$ cat src/rtl/bnn_weight_loader_pkg.sv
// Shared types and constants for the BNN weight loader: FSM encoding,
// default frame length and nibble/index widths.
package bnn_weight_loader_pkg;

    localparam int unsigned NUM_NEURONS_DEFAULT = 12;
    localparam int unsigned NIB_W               = 4;
    localparam int unsigned IDX_W               = 5;

    typedef enum logic [2:0] {
        ST_IDLE,
        ST_WAIT,
        ST_LOW,
        ST_HIGH,
        ST_DONE
    } state_e;

endpackage

$ cat src/rtl/bnn_byte_fifo.sv
// Small power-of-two byte FIFO; push is ignored when full and pop when empty,
// and the head entry is read combinationally from registered storage.
module bnn_byte_fifo #(
    parameter int unsigned DEPTH = 2,
    parameter int unsigned WIDTH = 8
) (
    input  logic                     clk,
    input  logic                     reset,
    input  logic                     push,
    input  logic                     pop,
    input  logic [WIDTH-1:0]         din,
    output logic [WIDTH-1:0]         dout,
    output logic                     full,
    output logic                     empty,
    output logic [$clog2(DEPTH):0]   count
);

    localparam int unsigned AW = $clog2(DEPTH);
    localparam int unsigned CW = AW + 1;

    logic [WIDTH-1:0] mem_q [DEPTH];
    logic [WIDTH-1:0] mem_d [DEPTH];
    logic [AW-1:0]    wr_ptr_q, wr_ptr_d;
    logic [AW-1:0]    rd_ptr_q, rd_ptr_d;
    logic [CW-1:0]    count_q, count_d;
    logic             push_ok, pop_ok;

    assign full  = (count_q == CW'(DEPTH));
    assign empty = (count_q == '0);
    assign count = count_q;
    assign dout  = mem_q[rd_ptr_q];

    always_comb begin
        push_ok  = push && !full;
        pop_ok   = pop && !empty;
        mem_d    = mem_q;
        wr_ptr_d = wr_ptr_q;
        rd_ptr_d = rd_ptr_q;
        count_d  = count_q;
        // Pointers wrap naturally because DEPTH is a power of two.
        if (push_ok) begin
            mem_d[wr_ptr_q] = din;
            wr_ptr_d        = wr_ptr_q + AW'(1);
        end
        if (pop_ok) begin
            rd_ptr_d = rd_ptr_q + AW'(1);
        end
        case ({push_ok, pop_ok})
            2'b10:   count_d = count_q + CW'(1);
            2'b01:   count_d = count_q - CW'(1);
            default: count_d = count_q;
        endcase
    end

    always_ff @(posedge clk) begin
        if (reset) begin
            mem_q    <= '{default: '0};
            wr_ptr_q <= '0;
            rd_ptr_q <= '0;
            count_q  <= '0;
        end else begin
            mem_q    <= mem_d;
            wr_ptr_q <= wr_ptr_d;
            rd_ptr_q <= rd_ptr_d;
            count_q  <= count_d;
        end
    end

endmodule

$ cat src/rtl/bnn_weight_loader.sv
// Streams a frame of weight bytes into a BNN weight port as low/high nibble
// pairs, one neuron per pair, with a small byte buffer on the input side.
import bnn_weight_loader_pkg::*;

module bnn_weight_loader #(
    parameter int unsigned NUM_NEURONS = NUM_NEURONS_DEFAULT,
    parameter int unsigned FIFO_DEPTH  = 2
) (
    input  logic             clk,
    input  logic             reset,
    input  logic             start,
    input  logic             s_valid,
    output logic             s_ready,
    input  logic [7:0]       s_data,
    output logic             load_en,
    output logic [NIB_W-1:0] nib_out,
    output logic [IDX_W-1:0] neuron_idx,
    output logic             busy,
    output logic             done
);

    localparam int unsigned       CW   = $clog2(FIFO_DEPTH) + 1;
    localparam logic [IDX_W-1:0]  NN   = IDX_W'(NUM_NEURONS);
    localparam logic [IDX_W-1:0]  LAST = IDX_W'(NUM_NEURONS - 1);

    state_e           state_q, state_d;
    logic [IDX_W-1:0] acc_cnt_q, acc_cnt_d;
    logic [IDX_W-1:0] idx_q, idx_d;

    logic             push, pop;
    logic             fifo_full, fifo_empty;
    logic [CW-1:0]    fifo_count;
    logic [7:0]       fifo_head;

    bnn_byte_fifo #(
        .DEPTH (FIFO_DEPTH),
        .WIDTH (8)
    ) u_fifo (
        .clk   (clk),
        .reset (reset),
        .push  (push),
        .pop   (pop),
        .din   (s_data),
        .dout  (fifo_head),
        .full  (fifo_full),
        .empty (fifo_empty),
        .count (fifo_count)
    );

    assign neuron_idx = idx_q;

    always_comb begin
        state_d   = state_q;
        acc_cnt_d = acc_cnt_q;
        idx_d     = idx_q;
        pop       = 1'b0;
        load_en   = 1'b0;
        nib_out   = '0;
        done      = 1'b0;
        busy      = (state_q != ST_IDLE);
        s_ready   = (state_q == ST_WAIT || state_q == ST_LOW || state_q == ST_HIGH)
                    && !fifo_full && (acc_cnt_q < NN);
        push      = s_valid && s_ready;
        if (push) begin
            acc_cnt_d = acc_cnt_q + IDX_W'(1);
        end

        case (state_q)
            ST_IDLE: begin
                if (start) begin
                    state_d   = ST_WAIT;
                    acc_cnt_d = '0;
                    idx_d     = '0;
                end
            end
            ST_WAIT: begin
                if (!fifo_empty) begin
                    state_d = ST_LOW;
                end
            end
            ST_LOW: begin
                load_en = 1'b1;
                nib_out = fifo_head[NIB_W-1:0];
                state_d = ST_HIGH;
            end
            ST_HIGH: begin
                load_en = 1'b1;
                nib_out = fifo_head[2*NIB_W-1:NIB_W];
                pop     = 1'b1;
                if (idx_q < NN) begin
                    idx_d = idx_q + IDX_W'(1);
                end
                // A byte pushed in the same cycle as the pop keeps the pair stream gapless.
                if (idx_q == LAST) begin
                    state_d = ST_DONE;
                end else if (fifo_count > CW'(1) || push) begin
                    state_d = ST_LOW;
                end else begin
                    state_d = ST_WAIT;
                end
            end
            ST_DONE: begin
                done    = 1'b1;
                state_d = ST_IDLE;
            end
            default: state_d = ST_IDLE;
        endcase
    end

    always_ff @(posedge clk) begin
        if (reset) begin
            state_q   <= ST_IDLE;
            acc_cnt_q <= '0;
            idx_q     <= '0;
        end else begin
            state_q   <= state_d;
            acc_cnt_q <= acc_cnt_d;
            idx_q     <= idx_d;
        end
    end

endmodule

$ cat config.mk
export PLATFORM = asap7
export DESIGN_NAME = bnn_weight_loader
export DESIGN_NICKNAME = d
export VERILOG_FILES = /design/src/rtl/bnn_weight_loader_pkg.sv /design/src/rtl/bnn_byte_fifo.sv /design/src/rtl/bnn_weight_loader.sv
export SDC_FILE = /design/constraint.sdc
export NUM_CORES = 1
export LEC_CHECK = 0
export BUFFER_PORTS_ARGS = -buffer_cell BUFx2_ASAP7_75t_R
export CAP_MARGIN = 30
export CORE_ASPECT_RATIO = 1.5
export CORE_MARGIN = 1.5
export CORE_UTILIZATION = 57
export CORNER = BC
export DETAILED_ROUTE_END_ITERATION = 16
export PLACE_DENSITY = 0.86
export SYNTH_ARGS = -nofsm -noshare
export SYNTH_HDL_FRONTEND = slang
export SYNTH_SLANG_ARGS = --single-unit
$ cat constraint.sdc
# times in ps, capacitances in fF
create_clock -name clk -period 210 [get_ports clk]
set_input_delay 31.5 -clock clk [delete_from_list [all_inputs] [get_ports clk]]
set_output_delay 31.5 -clock clk [all_outputs]
set_load 3 [all_outputs]
==> summary.txt, run 1 <==
Power and ir drop
  • Internal: around 0.40 mW
  • Peak VDD IR: between 7 and 8 mV
  • Sw power: 0.137 mW
  • Sw Ratio: 0.253
  • Logic pwr share: 0.177
  • Leakage Power: around 19 nW
  • Clk pwr share: 0.339
  • Total Power: 0.541 mW
  • Pwr Density: 19,100 mW/mm²
  • Seq pwr share: 0.485

STA
  • Final worst slack: 5.83 ps
  • F_max: just under 5000 MHz
  • Setup Skew: 3.03 ps
  • Worst hold margin: around 2.7 ps
  • Period utilization: 0.972
  • Number of setup violations in the final report: 0
  • Worst Max-Slew Pin Slew: roughly 64 ps
  • Final TNS setup: 0 ps
  • Final-report hold violation count: 0
  • Minimum clock period after layout: around 200 ps
  • Slew Limit Fails: 0
  • Slew headroom: 0.801
  • RSZ-0062 raised after global routing: no

Setup path
  • CP Launch Point: state_q[0]$_SDFFE_PP0P_
  • Worst Path Arrival: 173 ps
  • Path depth of the worst reg2reg path: 6
  • R2r setup slk: 13 ps
  • Worst setup EP type: output pin
  • R2R Path End: acc_cnt_q[0]$_SDFF_PP0_
  • CP endpoint: nib_out[2]
  • CP max FO: 10
  • Element type at the critical path start: register
  • Worst EP required: 179 ps
  • Kind of critical path: reg2out
  • R2r startpoint: state_q[0]$_SDFFE_PP0P_

Finish
  • Design area: 28.4 µm²
  • # nets final: around 230
  • Fill count: roughly 230
  • Area delta synth->final: 15.5%
  • Fin util: 0.678
  • Share of cells above drive strength 1: 0.459
  • Diodes inserted: 0
  • Cell Count, Final, Fillers Out: 278

Floorplan
  • Die Ht: 11.0 µm
  • Die Span X: 8.36 µm
  • Site row count: 29
  • Die area: 92.3 µm²
  • Io pins: 25
  • Core area: 41.9 µm²
  • Starting Density: 0.587

GRT
  • Vias in the first global route: between 1.5k and 2k
  • First-pass GRT wire length: about 690 µm
  • Global router's overall resource usage: 0.0579
  • Gr ovfl total: 0
  • Pin count of the biggest net entering global routing: 18

Clocking
  • # clock sinks: 33
  • CTS Buf Count: 5
  • Hold-fix buffers, CTS: 0
  • Worst skew pair latency: around 38 ps
  • CTS clk-pin slew, worst paths: between 20 and 25 ps
  • H-tree level count: 2
  • Clock root buffer: BUFx2
  • CTS tree: done
  • CTS Buffer Depth: 2

Logic synthesis
  • Async SR Flop Fraction: 0
  • Sequential fraction of the synthesis area: 0.392
  • Syn_area_per_cell: 0.130 µm²
  • Most instantiated cells after synthesis: DFFHQNx1 (33), NAND2x1 (28), OA211x2 (26), INVx1 (21), OA21x2 (12)
  • Yosys reg bits: 33
  • Top-area cell type share of the netlist area: 0.392
  • Ys Warns: 1
  • Yosys top cell by area: DFFHQNx1
  • Synthesized Nets: ~200
  • Gate count after technology mapping: 189
  • Cell area after synthesis: 24.6 µm²
  • Leading post-synthesis cells by cell area: DFFHQNx1 (39%), OA211x2 (12%), NAND2x1 (10%), OA21x2 (5.0%), INVx1 (3.7%)
  • Cell variety after synth: 26
  • Count leader, synth: DFFHQNx1
  • Most used flip-flop cell after synthesis: DFFHQNx1

Routing
  • Routed wire length: about 420 µm
  • DR iter-0 viols: 45
  • Drt via density: 6.04
  • First-pass DRT Iterations: 2
  • Total number of vias: ~1.7k
  • ANT nets after route: 0
  • # DRC: 0
  • Routed WL per cell: 1.50 µm

Place
  • Placement Setup Slack: 23.4 ps
  • GPL Wtd Cong: 0.539
  • Port bufs: 24
  • Dpl cells: 268
  • Detailed Place HPWL: 316 µm
  • Placed cell area: 27.2 µm²

Hold path
  • Hold crit path type: in2reg

Flow run
  • Max-cap violations: 0

Run status
  • Outcome: finished, final reports clean
==> layer usage <==
metal  vias up  part of all wire  global-route usage  routed length [µm]
M7           -                 0                   0                   0
M6           0                 0                   0                   0
M5           0             0.034              0.0241                  14
M4          14              0.10              0.0275                  42
M3          63              0.50               0.118                 210
M2         903              0.36               0.112                 150
M1         699                 -                   -                   -
==> how the worst min path moves through the flow <==
stage / startpoint / end / slack [ps] / cells after the start
floorplan: reset / neuron_idx[0]$_SDFFE_PP0P_ / 26 / 1
global placement: neuron_idx[3]$_SDFFE_PP0P_ / neuron_idx[3]$_SDFFE_PP0P_ / 41 / 1
detailed placement: neuron_idx[3]$_SDFFE_PP0P_ / neuron_idx[3]$_SDFFE_PP0P_ / 41 / 1
CTS: reset / neuron_idx[0]$_SDFFE_PP0P_ / 2 / 2
global route: reset / neuron_idx[0]$_SDFFE_PP0P_ / 0.8 / 2
finish: reset / neuron_idx[0]$_SDFFE_PP0P_ / 3 / 2
==> area by class of cell <==
cell class / count / area, µm² / area share
well taps: 58 / 1.69 / 0.0596
multi-input cells: 120 / 12.3 / 0.432
inverters: 23 / 1.04 / 0.0365
repair buffers: 36 / 2.86 / 0.101
flip-flops and latches: 33 / 9.62 / 0.339
clock buffers: 8 / 0.904 / 0.0319
==> worst max-delay path, cell delays in order, from the launching register on <==
cell and delay (ps):
DFFHQNx1 45, BUFx6f 18, INVx2 11, OA211x2 28
OA21x2 17, BUFx2 16
==> cell usage in the layout (no fill, tap or decap) <==
cell / count
DFFHQNx1: 33
BUFx2: 30
INVx1: 21
NAND2x1: 28
AND3x1: 6
INVx2: 2
NOR2x1: 6
AO21x2: 1
NAND3x1: 1
OR3x1: 5
AOI21x1: 3
AO21x1: 2
OR2x2: 4
OR5x1: 2
XOR2x2: 4
OAI21x1: 4
BUFx6f: 1
OA211x2: 26
OR4x1: 4
AND2x2: 7
AND5x1: 1
AND4x1: 3
BUFx3: 11
BUFx12: 2
OA21x2: 12
NAND2x2: 1
==> power by group through the flow <==
stage          Combinational [mW]  Sequential (mW)  Clock (mW)
6_report                   0.0957            0.262       0.183
5_1_grt                     0.100            0.263       0.192
2_1_floorplan              0.0828            0.271           0
4_1_cts                    0.0933            0.262       0.185
3_5_place_dp               0.0928            0.272           0
3_3_place_gp               0.0922            0.272           0
==> logic make-up (layout without fill, tap and decap cells) <==
group	count (synthesis)	in the layout	share of synthesized area
AND/OR/NAND/NOR	68	68	0.255
AO/OA/AOI/OAI	48	48	0.218
buffers and inverters	36	67	0.109
flip-flops	33	33	0.392
XOR/XNOR	4	4	0.0261
==> repair_timing <==
action	in CTS	in global routing
endpoints found under the setup margin	0	4
setup buffers	0	2
gates resized for setup	0	1
==> flip-flops by register name, indices dropped and copies added (netlist names) <==
signal	flops
acc_cnt_q	5
neuron_idx	5
state_q	3
u_fifo.count	2
u_fifo.mem_q	16
u_fifo.rd_ptr_q	1
u_fifo.wr_ptr_q	1
Note: power is estimated with default switching activity, not from simulation.
==> inputs of run 2 (changes only) <==
==> constraint.sdc (replaced) <==
# times in ps, capacitances in fF
create_clock -name clk -period 230 [get_ports clk]
set_input_delay 34.5 -clock clk [delete_from_list [all_inputs] [get_ports clk]]
set_output_delay 34.5 -clock clk [all_outputs]
set_load 3 [all_outputs]
==> summary.txt, run 2 (synthesis results as in run 1) <==
Clocking
  • H-tree level count: 2 (unchanged)
  • Worst skew pair latency: 37 ps (was 38 ps)
  • Hold-fix buffers, CTS: 0 (unchanged)
  • CTS Buf Count: 5 (unchanged)
  • Gates resized, CTS repair: 0 (unchanged)
  • CTS tree: done (unchanged)
  • # Post-CTS Setup Buffers: 0 (unchanged)
  • CTS Buffer Depth: 2 (unchanged)
  • # clock sinks: 33 (unchanged)
  • CTS clk-pin slew, worst paths: 22 ps (about the same)
  • Clock root buffer: BUFx2 (unchanged)

Routing
  • DR iter-0 viols: 44 (was 45)
  • Drt via density: 6.21 (was 6.04)
  • Total number of vias: 1,701 (was 1,679)
  • ANT nets after route: 0 (unchanged)
  • First-pass DRT Iterations: 2 (unchanged)
  • Routed WL per cell: 1.45 µm (was 1.50 µm)
  • Routed wire length: 396 µm (was 417 µm)
  • # DRC: 0 (unchanged)

Setup path
  • Crit path cell chain: BUFx3 > INVx2 > OA211x2 > OA21x2 > BUFx2 (was BUFx6f > INVx2 > OA211x2 > OA21x2 > BUFx2)
  • Kind of critical path: reg2out (unchanged)
  • Worst EP required: 196 ps (was 179 ps)
  • Critical path's largest stage delay: 43 ps (was 45 ps)
  • Worst setup EP type: output pin (unchanged)
  • Worst Path Arrival: 175 ps (was 173 ps)
  • CP Buf/Inv Count: 3 (unchanged)
  • R2r setup slk: 45 ps (was 13 ps)
  • Critical path's top delay family: buffers and inverters (unchanged)
  • Element type at the critical path start: register (unchanged)
  • Path depth of the worst reg2reg path: 4 (was 6)
  • Slowest-stage cell, CP: DFFHQNx1 (unchanged)
  • R2r startpoint: u_fifo.count[0]$_SDFFE_PP0P_ (was state_q[0]$_SDFFE_PP0P_)
  • CP max FO: 10 (unchanged)
  • R2R Path End: acc_cnt_q[0]$_SDFF_PP0_ (unchanged)

Power and ir drop
  • Seq pwr share: 0.550 (was 0.485)
  • Internal: 0.318 mW (was 0.404 mW)
  • Peak VDD IR: 5.36 mV (was 7.58 mV)
  • Logic pwr share: 0.188 (was 0.177)
  • Sw power: 0.120 mW (was 0.137 mW)
  • Clk pwr share: 0.263 (was 0.339)
  • Leakage Power: 17.7 nW (was 18.5 nW)
  • Pwr Density: 15,800 mW/mm² (was 19,100 mW/mm²)
  • Sw Ratio: 0.273 (was 0.253)

STA
  • Worst Max-Slew Pin Slew: 65.3 ps (was 63.6 ps)
  • Number of setup violations in the final report: 0 (unchanged)
  • Slew Limit Fails: 0 (unchanged)
  • Slew headroom: 0.796 (was 0.801)
  • Minimum clock period after layout: 210 ps
  • Period utilization: 0.912
  • Final-report hold violation count: 0 (unchanged)
  • F_max: around 4800 MHz
  • Final worst slack: 20.3 ps (was 5.83 ps)
  • Setup Skew: 2.53 ps (was 3.03 ps)
  • Final TNS setup: 0 ps (unchanged)
  • RSZ-0062 raised after global routing: no (unchanged)

Run status
  • Outcome: finished, final reports clean (unchanged)

Hold path
  • Hold crit path type: in2reg (unchanged)
  • Min-Delay Path Depth: 2 (unchanged)
  • HP Start: reset (unchanged)
  • Sink of the worst hold path: neuron_idx[0]$_SDFFE_PP0P_ (unchanged)

Finish
  • FF+latch area: 9.62 µm² (unchanged)
  • Max reg flops: 16 (unchanged)
  • Diodes inserted: 0 (unchanged)
  • Share of cells above drive strength 1: 0.449 (was 0.459)
  • Cell Count, Final, Fillers Out: 274 (was 278)
  • Fin util: 0.662 (was 0.678)
  • # nets final: 228 (was 231)
  • Fill count: 222 (was 234)
  • Multi-input logic area: 12.3 µm² (unchanged)
  • Most flops, register: u_fifo.mem_q (unchanged)
  • Most frequent cells in the layout: DFFHQNx1 (33), BUFx2 (30), NAND2x1 (28), OA211x2 (26), INVx1 (21) (unchanged)
  • Area delta synth->final: 12.8% (was 15.5%)
  • Commonest non-fill, non-tap cell in the layout: DFFHQNx1 (unchanged)

GRT
  • Global router's overall resource usage: 0.0547 (was 0.0579)
  • First-pass GRT wire length: 653 µm (was 689 µm)
  • Vias in the first global route: 1,575 (was 1,603)
  • Gr ovfl total: 0 (unchanged)
  • Pin count of the biggest net entering global routing: 18 (unchanged)

Place
  • Placement Setup Slack: 41.6 ps (was 23.4 ps)
  • GPL Wtd Cong: 0.528 (was 0.539)
  • Detailed Place HPWL: 296 µm (was 316 µm)
  • Dpl cells: 267 (was 268)
  • Port bufs: 24 (unchanged)

Floorplan
  • Die Ht: 11.0 µm (unchanged)
  • Core area: 41.9 µm² (unchanged)
  • Starting Density: 0.587 (unchanged)
  • Die Span X: 8.36 µm (unchanged)
  • Site row count: 29 (unchanged)
  • Io pins: 25 (unchanged)
  • Die area: 92.3 µm² (unchanged)

Flow run
  • Max-cap violations: 0 (unchanged)
-- run 2: cell count changes in the layout (fill, tap and decap cells not counted) --
cell,before,now
BUFx12,2,0
BUFx3,11,9
BUFx4f,0,1
BUFx6f,1,0
-- run 2: cell type report --
cell class,instances,area share
timing repair buffer,33,0.0916
sequential,33,0.347
inverter,23,0.0374
multi-input combinational,120,0.443
tap,58,0.0611
clock buffer,7,0.0200
-- run 2: metal layers --
layer  global-route usage  vias up  wire (µm)
M5                 0.0263        0         16
M2                  0.112      905        146
M6                      0        0          0
M4                 0.0261       13         36
M1                      -      692          -
M7                      0        -          0
M3                  0.104       91        196
-- run 2: how the worst max path moves through the flow --
| stage | startpoint | endpoint | slack, ps | depth (start not counted) |
|---|---|---|---|---|
| 2_1_floorplan | state_q[1]$_SDFFE_PP0P_ | u_fifo.mem_q[7]$_SDFFE_PP0P_ | 40 | 7 |
| 3_3_place_gp | u_fifo.count[0]$_SDFFE_PP0P_ | acc_cnt_q[0]$_SDFF_PP0_ | 43 | 4 |
| 3_5_place_dp | u_fifo.count[0]$_SDFFE_PP0P_ | acc_cnt_q[0]$_SDFF_PP0_ | 42 | 4 |
| 4_1_cts | state_q[0]$_SDFFE_PP0P_ | nib_out[0] | 19 | 5 |
| 5_1_grt | state_q[0]$_SDFFE_PP0P_ | nib_out[1] | 13 | 5 |
| 6_report | state_q[0]$_SDFFE_PP0P_ | nib_out[0] | 20 | 5 |
-- run 2: power by group through the flow --
stage / sequential (mW) / combinational, mW / clock [mW]
3_3_place_gp: 0.249 / 0.0818 / 0
4_1_cts: 0.241 / 0.0825 / 0.116
2_1_floorplan: 0.248 / 0.0756 / 0
5_1_grt: 0.241 / 0.0862 / 0.122
3_5_place_dp: 0.249 / 0.0821 / 0
6_report: 0.241 / 0.0823 / 0.115
-- run 2: worst register-to-register path, stage delays in order (launching register included) --
cell	delay, ps
DFFHQNx1	55
AO21x2	31
OR3x1	45
XOR2x2	35
AND2x2	14
-- run 2: per-stage QoR --
stage               instance area (µm²)  hold WS, ps  power, mW
detailed placement                 27.1         42.1      0.332
CTS                                27.7         5.25      0.439
global route                       27.7         5.07      0.449
floorplan                          24.6         29.2      0.323
finish                             27.7         6.22      0.438
global placement                   27.1         41.9      0.331
==> inputs of run 3 (changes only) <==
--- a/config.mk
+++ b/config.mk
@@ -8,10 +8,11 @@
 export BUFFER_PORTS_ARGS = -buffer_cell BUFx2_ASAP7_75t_R
 export CAP_MARGIN = 30
 export CORE_ASPECT_RATIO = 1.5
-export CORE_MARGIN = 1.5
 export CORE_UTILIZATION = 57
 export CORNER = BC
 export DETAILED_ROUTE_END_ITERATION = 16
+export GPL_TIMING_DRIVEN = 0
+export HOLD_SLACK_MARGIN = 3.0
 export PLACE_DENSITY = 0.86
 export SYNTH_ARGS = -nofsm -noshare
 export SYNTH_HDL_FRONTEND = slang
==> summary.txt, run 3 (synthesis results as in run 1) <==
Finish
  • Diodes inserted: 0 (unchanged)
  • Most flops, register: u_fifo.mem_q (unchanged)
  • Fin util: 0.696 (was 0.662)
  • Most frequent cells in the layout: BUFx2 (34), DFFHQNx1 (33), NAND2x1 (28), OA211x2 (26), INVx1 (21) (was DFFHQNx1 (33), BUFx2 (30), NAND2x1 (28), OA211x2 (26), INVx1 (21))
  • Area delta synth->final: 17.4% (was 12.8%)
  • Commonest non-fill, non-tap cell in the layout: BUFx2 (was DFFHQNx1)
  • Fill count: 227 (was 222)
  • Max reg flops: 16 (unchanged)
  • Design area: 28.8 µm² (was 27.7 µm²)
  • Share of cells above drive strength 1: 0.459 (was 0.449)
  • Cell Count, Final, Fillers Out: 278 (was 274)
  • # nets final: 231 (was 228)

Setup path
  • Element type at the critical path start: register (unchanged)
  • Path depth of the worst reg2reg path: 7 (was 4)
  • Worst setup EP type: output pin (unchanged)
  • Worst EP required: 196 ps (about the same)
  • Kind of critical path: reg2out (unchanged)
  • Worst Path Arrival: 181 ps (was 175 ps)
  • CP max FO: 17 (was 10)

Clocking
  • Worst skew pair latency: 37 ps (about the same)
  • # Post-CTS Setup Buffers: 0 (unchanged)
  • CTS clk-pin slew, worst paths: 23 ps (was 22 ps)
  • CTS Buffer Depth: 2 (unchanged)
  • # clock sinks: 33 (unchanged)
  • Hold-fix buffers, CTS: 0 (unchanged)
  • H-tree level count: 2 (unchanged)
  • Clock root buffer: BUFx2 (unchanged)
  • CTS Buf Count: 5 (unchanged)
  • CTS tree: done (unchanged)
  • Gates resized, CTS repair: 0 (unchanged)

Flow run
  • Max-cap violations: 0 (unchanged)

Power and ir drop
  • Peak VDD IR: 6.64 mV (was 5.36 mV)
  • Total Power: 0.496 mW (was 0.438 mW)
  • Pwr Density: 17,200 mW/mm² (was 15,800 mW/mm²)
  • Leakage Power: 19.6 nW (was 17.7 nW)

GRT
  • Global router's overall resource usage: 0.0749 (was 0.0547)
  • Vias in the first global route: 1,654 (was 1,575)
  • First-pass GRT wire length: 694 µm (was 653 µm)
  • Gr ovfl total: 0 (unchanged)
  • Pin count of the biggest net entering global routing: 18 (unchanged)

STA
  • Slew Limit Fails: 0 (unchanged)
  • Worst Max-Slew Pin Slew: 52.8 ps (was 65.3 ps)
  • F_max: 4630 MHz (was 4770 MHz)
  • Period utilization: 0.938 (was 0.912)
  • Slew headroom: 0.835 (was 0.796)
  • RSZ-0062 raised after global routing: no (unchanged)
  • Minimum clock period after layout: 216 ps (was 210 ps)
  • Final-report hold violation count: 0 (unchanged)
  • Number of setup violations in the final report: 0 (unchanged)
  • Setup Skew: 2.67 ps (was 2.53 ps)
  • Final TNS setup: 0 ps (unchanged)
  • Worst hold margin: 5.83 ps (was 6.22 ps)
  • Final worst slack: 14.2 ps (was 20.3 ps)

Routing
  • M3 wire len: 234 µm (was 196 µm)
  • Drt via density: 6.10 (was 6.21)
  • DR iter-0 viols: 23 (was 44)
  • First-pass DRT Iterations: 2 (unchanged)
  • M4 routed WL: 32 µm (was 36 µm)
  • Routed WL per cell: 1.53 µm (was 1.45 µm)
  • Routed wire length: 425 µm (was 396 µm)
  • ANT nets after route: 0 (unchanged)
  • M2 WL: 147 µm (was 146 µm)
  • Total number of vias: 1,696 (was 1,701)
  • # DRC: 0 (unchanged)

Place
  • Dpl cells: 271 (was 267)
  • Placed cell area: 28.0 µm² (was 27.1 µm²)
  • GPL Wtd Cong: 0.521 (was 0.528)
  • Placement Setup Slack: 24.9 ps (was 41.6 ps)
  • Port bufs: 24 (unchanged)
  • Detailed Place HPWL: 319 µm (was 296 µm)

Run status
  • Outcome: finished, final reports clean (unchanged)

Hold path
  • Hold crit path type: in2reg (unchanged)
  • Min-Delay Path Depth: 2 (unchanged)

Floorplan
  • Die area: 73.9 µm² (was 92.3 µm²)
  • Starting Density: 0.593 (was 0.587)
  • Core area: 41.4 µm² (was 41.9 µm²)
  • Io pins: 25 (unchanged)
  • Die Span X: 7.36 µm (was 8.36 µm)
  • Site row count: 29 (unchanged)
  • Die Ht: 10.0 µm (was 11.0 µm)
-- run 3: path summary, 6_finish.rpt --
kind,slack [ps],from,to
max,14,u_fifo.rd_ptr_q$_SDFFE_PP0P_,nib_out[1]
min,6,reset,neuron_idx[0]$_SDFFE_PP0P_
max reg2reg,26,state_q[1]$_SDFFE_PP0P_,u_fifo.mem_q[10]$_SDFFE_PP0P_
min reg2reg,41,neuron_idx[3]$_SDFFE_PP0P_,neuron_idx[3]$_SDFFE_PP0P_
-- run 3: final cells by class --
cell class,instances,area (µm²),share of cell area
Inverter,23,1.04,0.0359
Tap cell,58,1.69,0.0586
Multi-Input combinational cell,120,12.3,0.425
Buffer,12,1.57,0.0546
Clock buffer,8,0.904,0.0313
Sequential cell,33,9.62,0.334
Timing Repair Buffer,24,1.75,0.0607
-- run 3: power breakdown --
part	switching [mW]	leakage, nW	internal [mW]	total (mW)
combinational	0.0441	13.5	0.0472	0.0913
clock	0.0720	0.718	0.0931	0.165
sequential	0.00865	5.41	0.231	0.240
-- run 3: worst max-delay path, cell delays in order, from the launching register on --
cell	delay, ps
DFFHQNx1	38
BUFx2	34
NAND2x1	9
OA211x2	28
OA21x2	17
BUFx2	16
-- run 3: routing by layer --
layer | part of all wire | global-route usage | up-vias
M1 | - | - | 699
M2 | 0.35 | 0.135 | 916
M3 | 0.55 | 0.169 | 66
M4 | 0.075 | 0.0312 | 15
M5 | 0.026 | 0.0244 | 0
M6 | 0 | 0 | 0
M7 | 0 | 0 | -
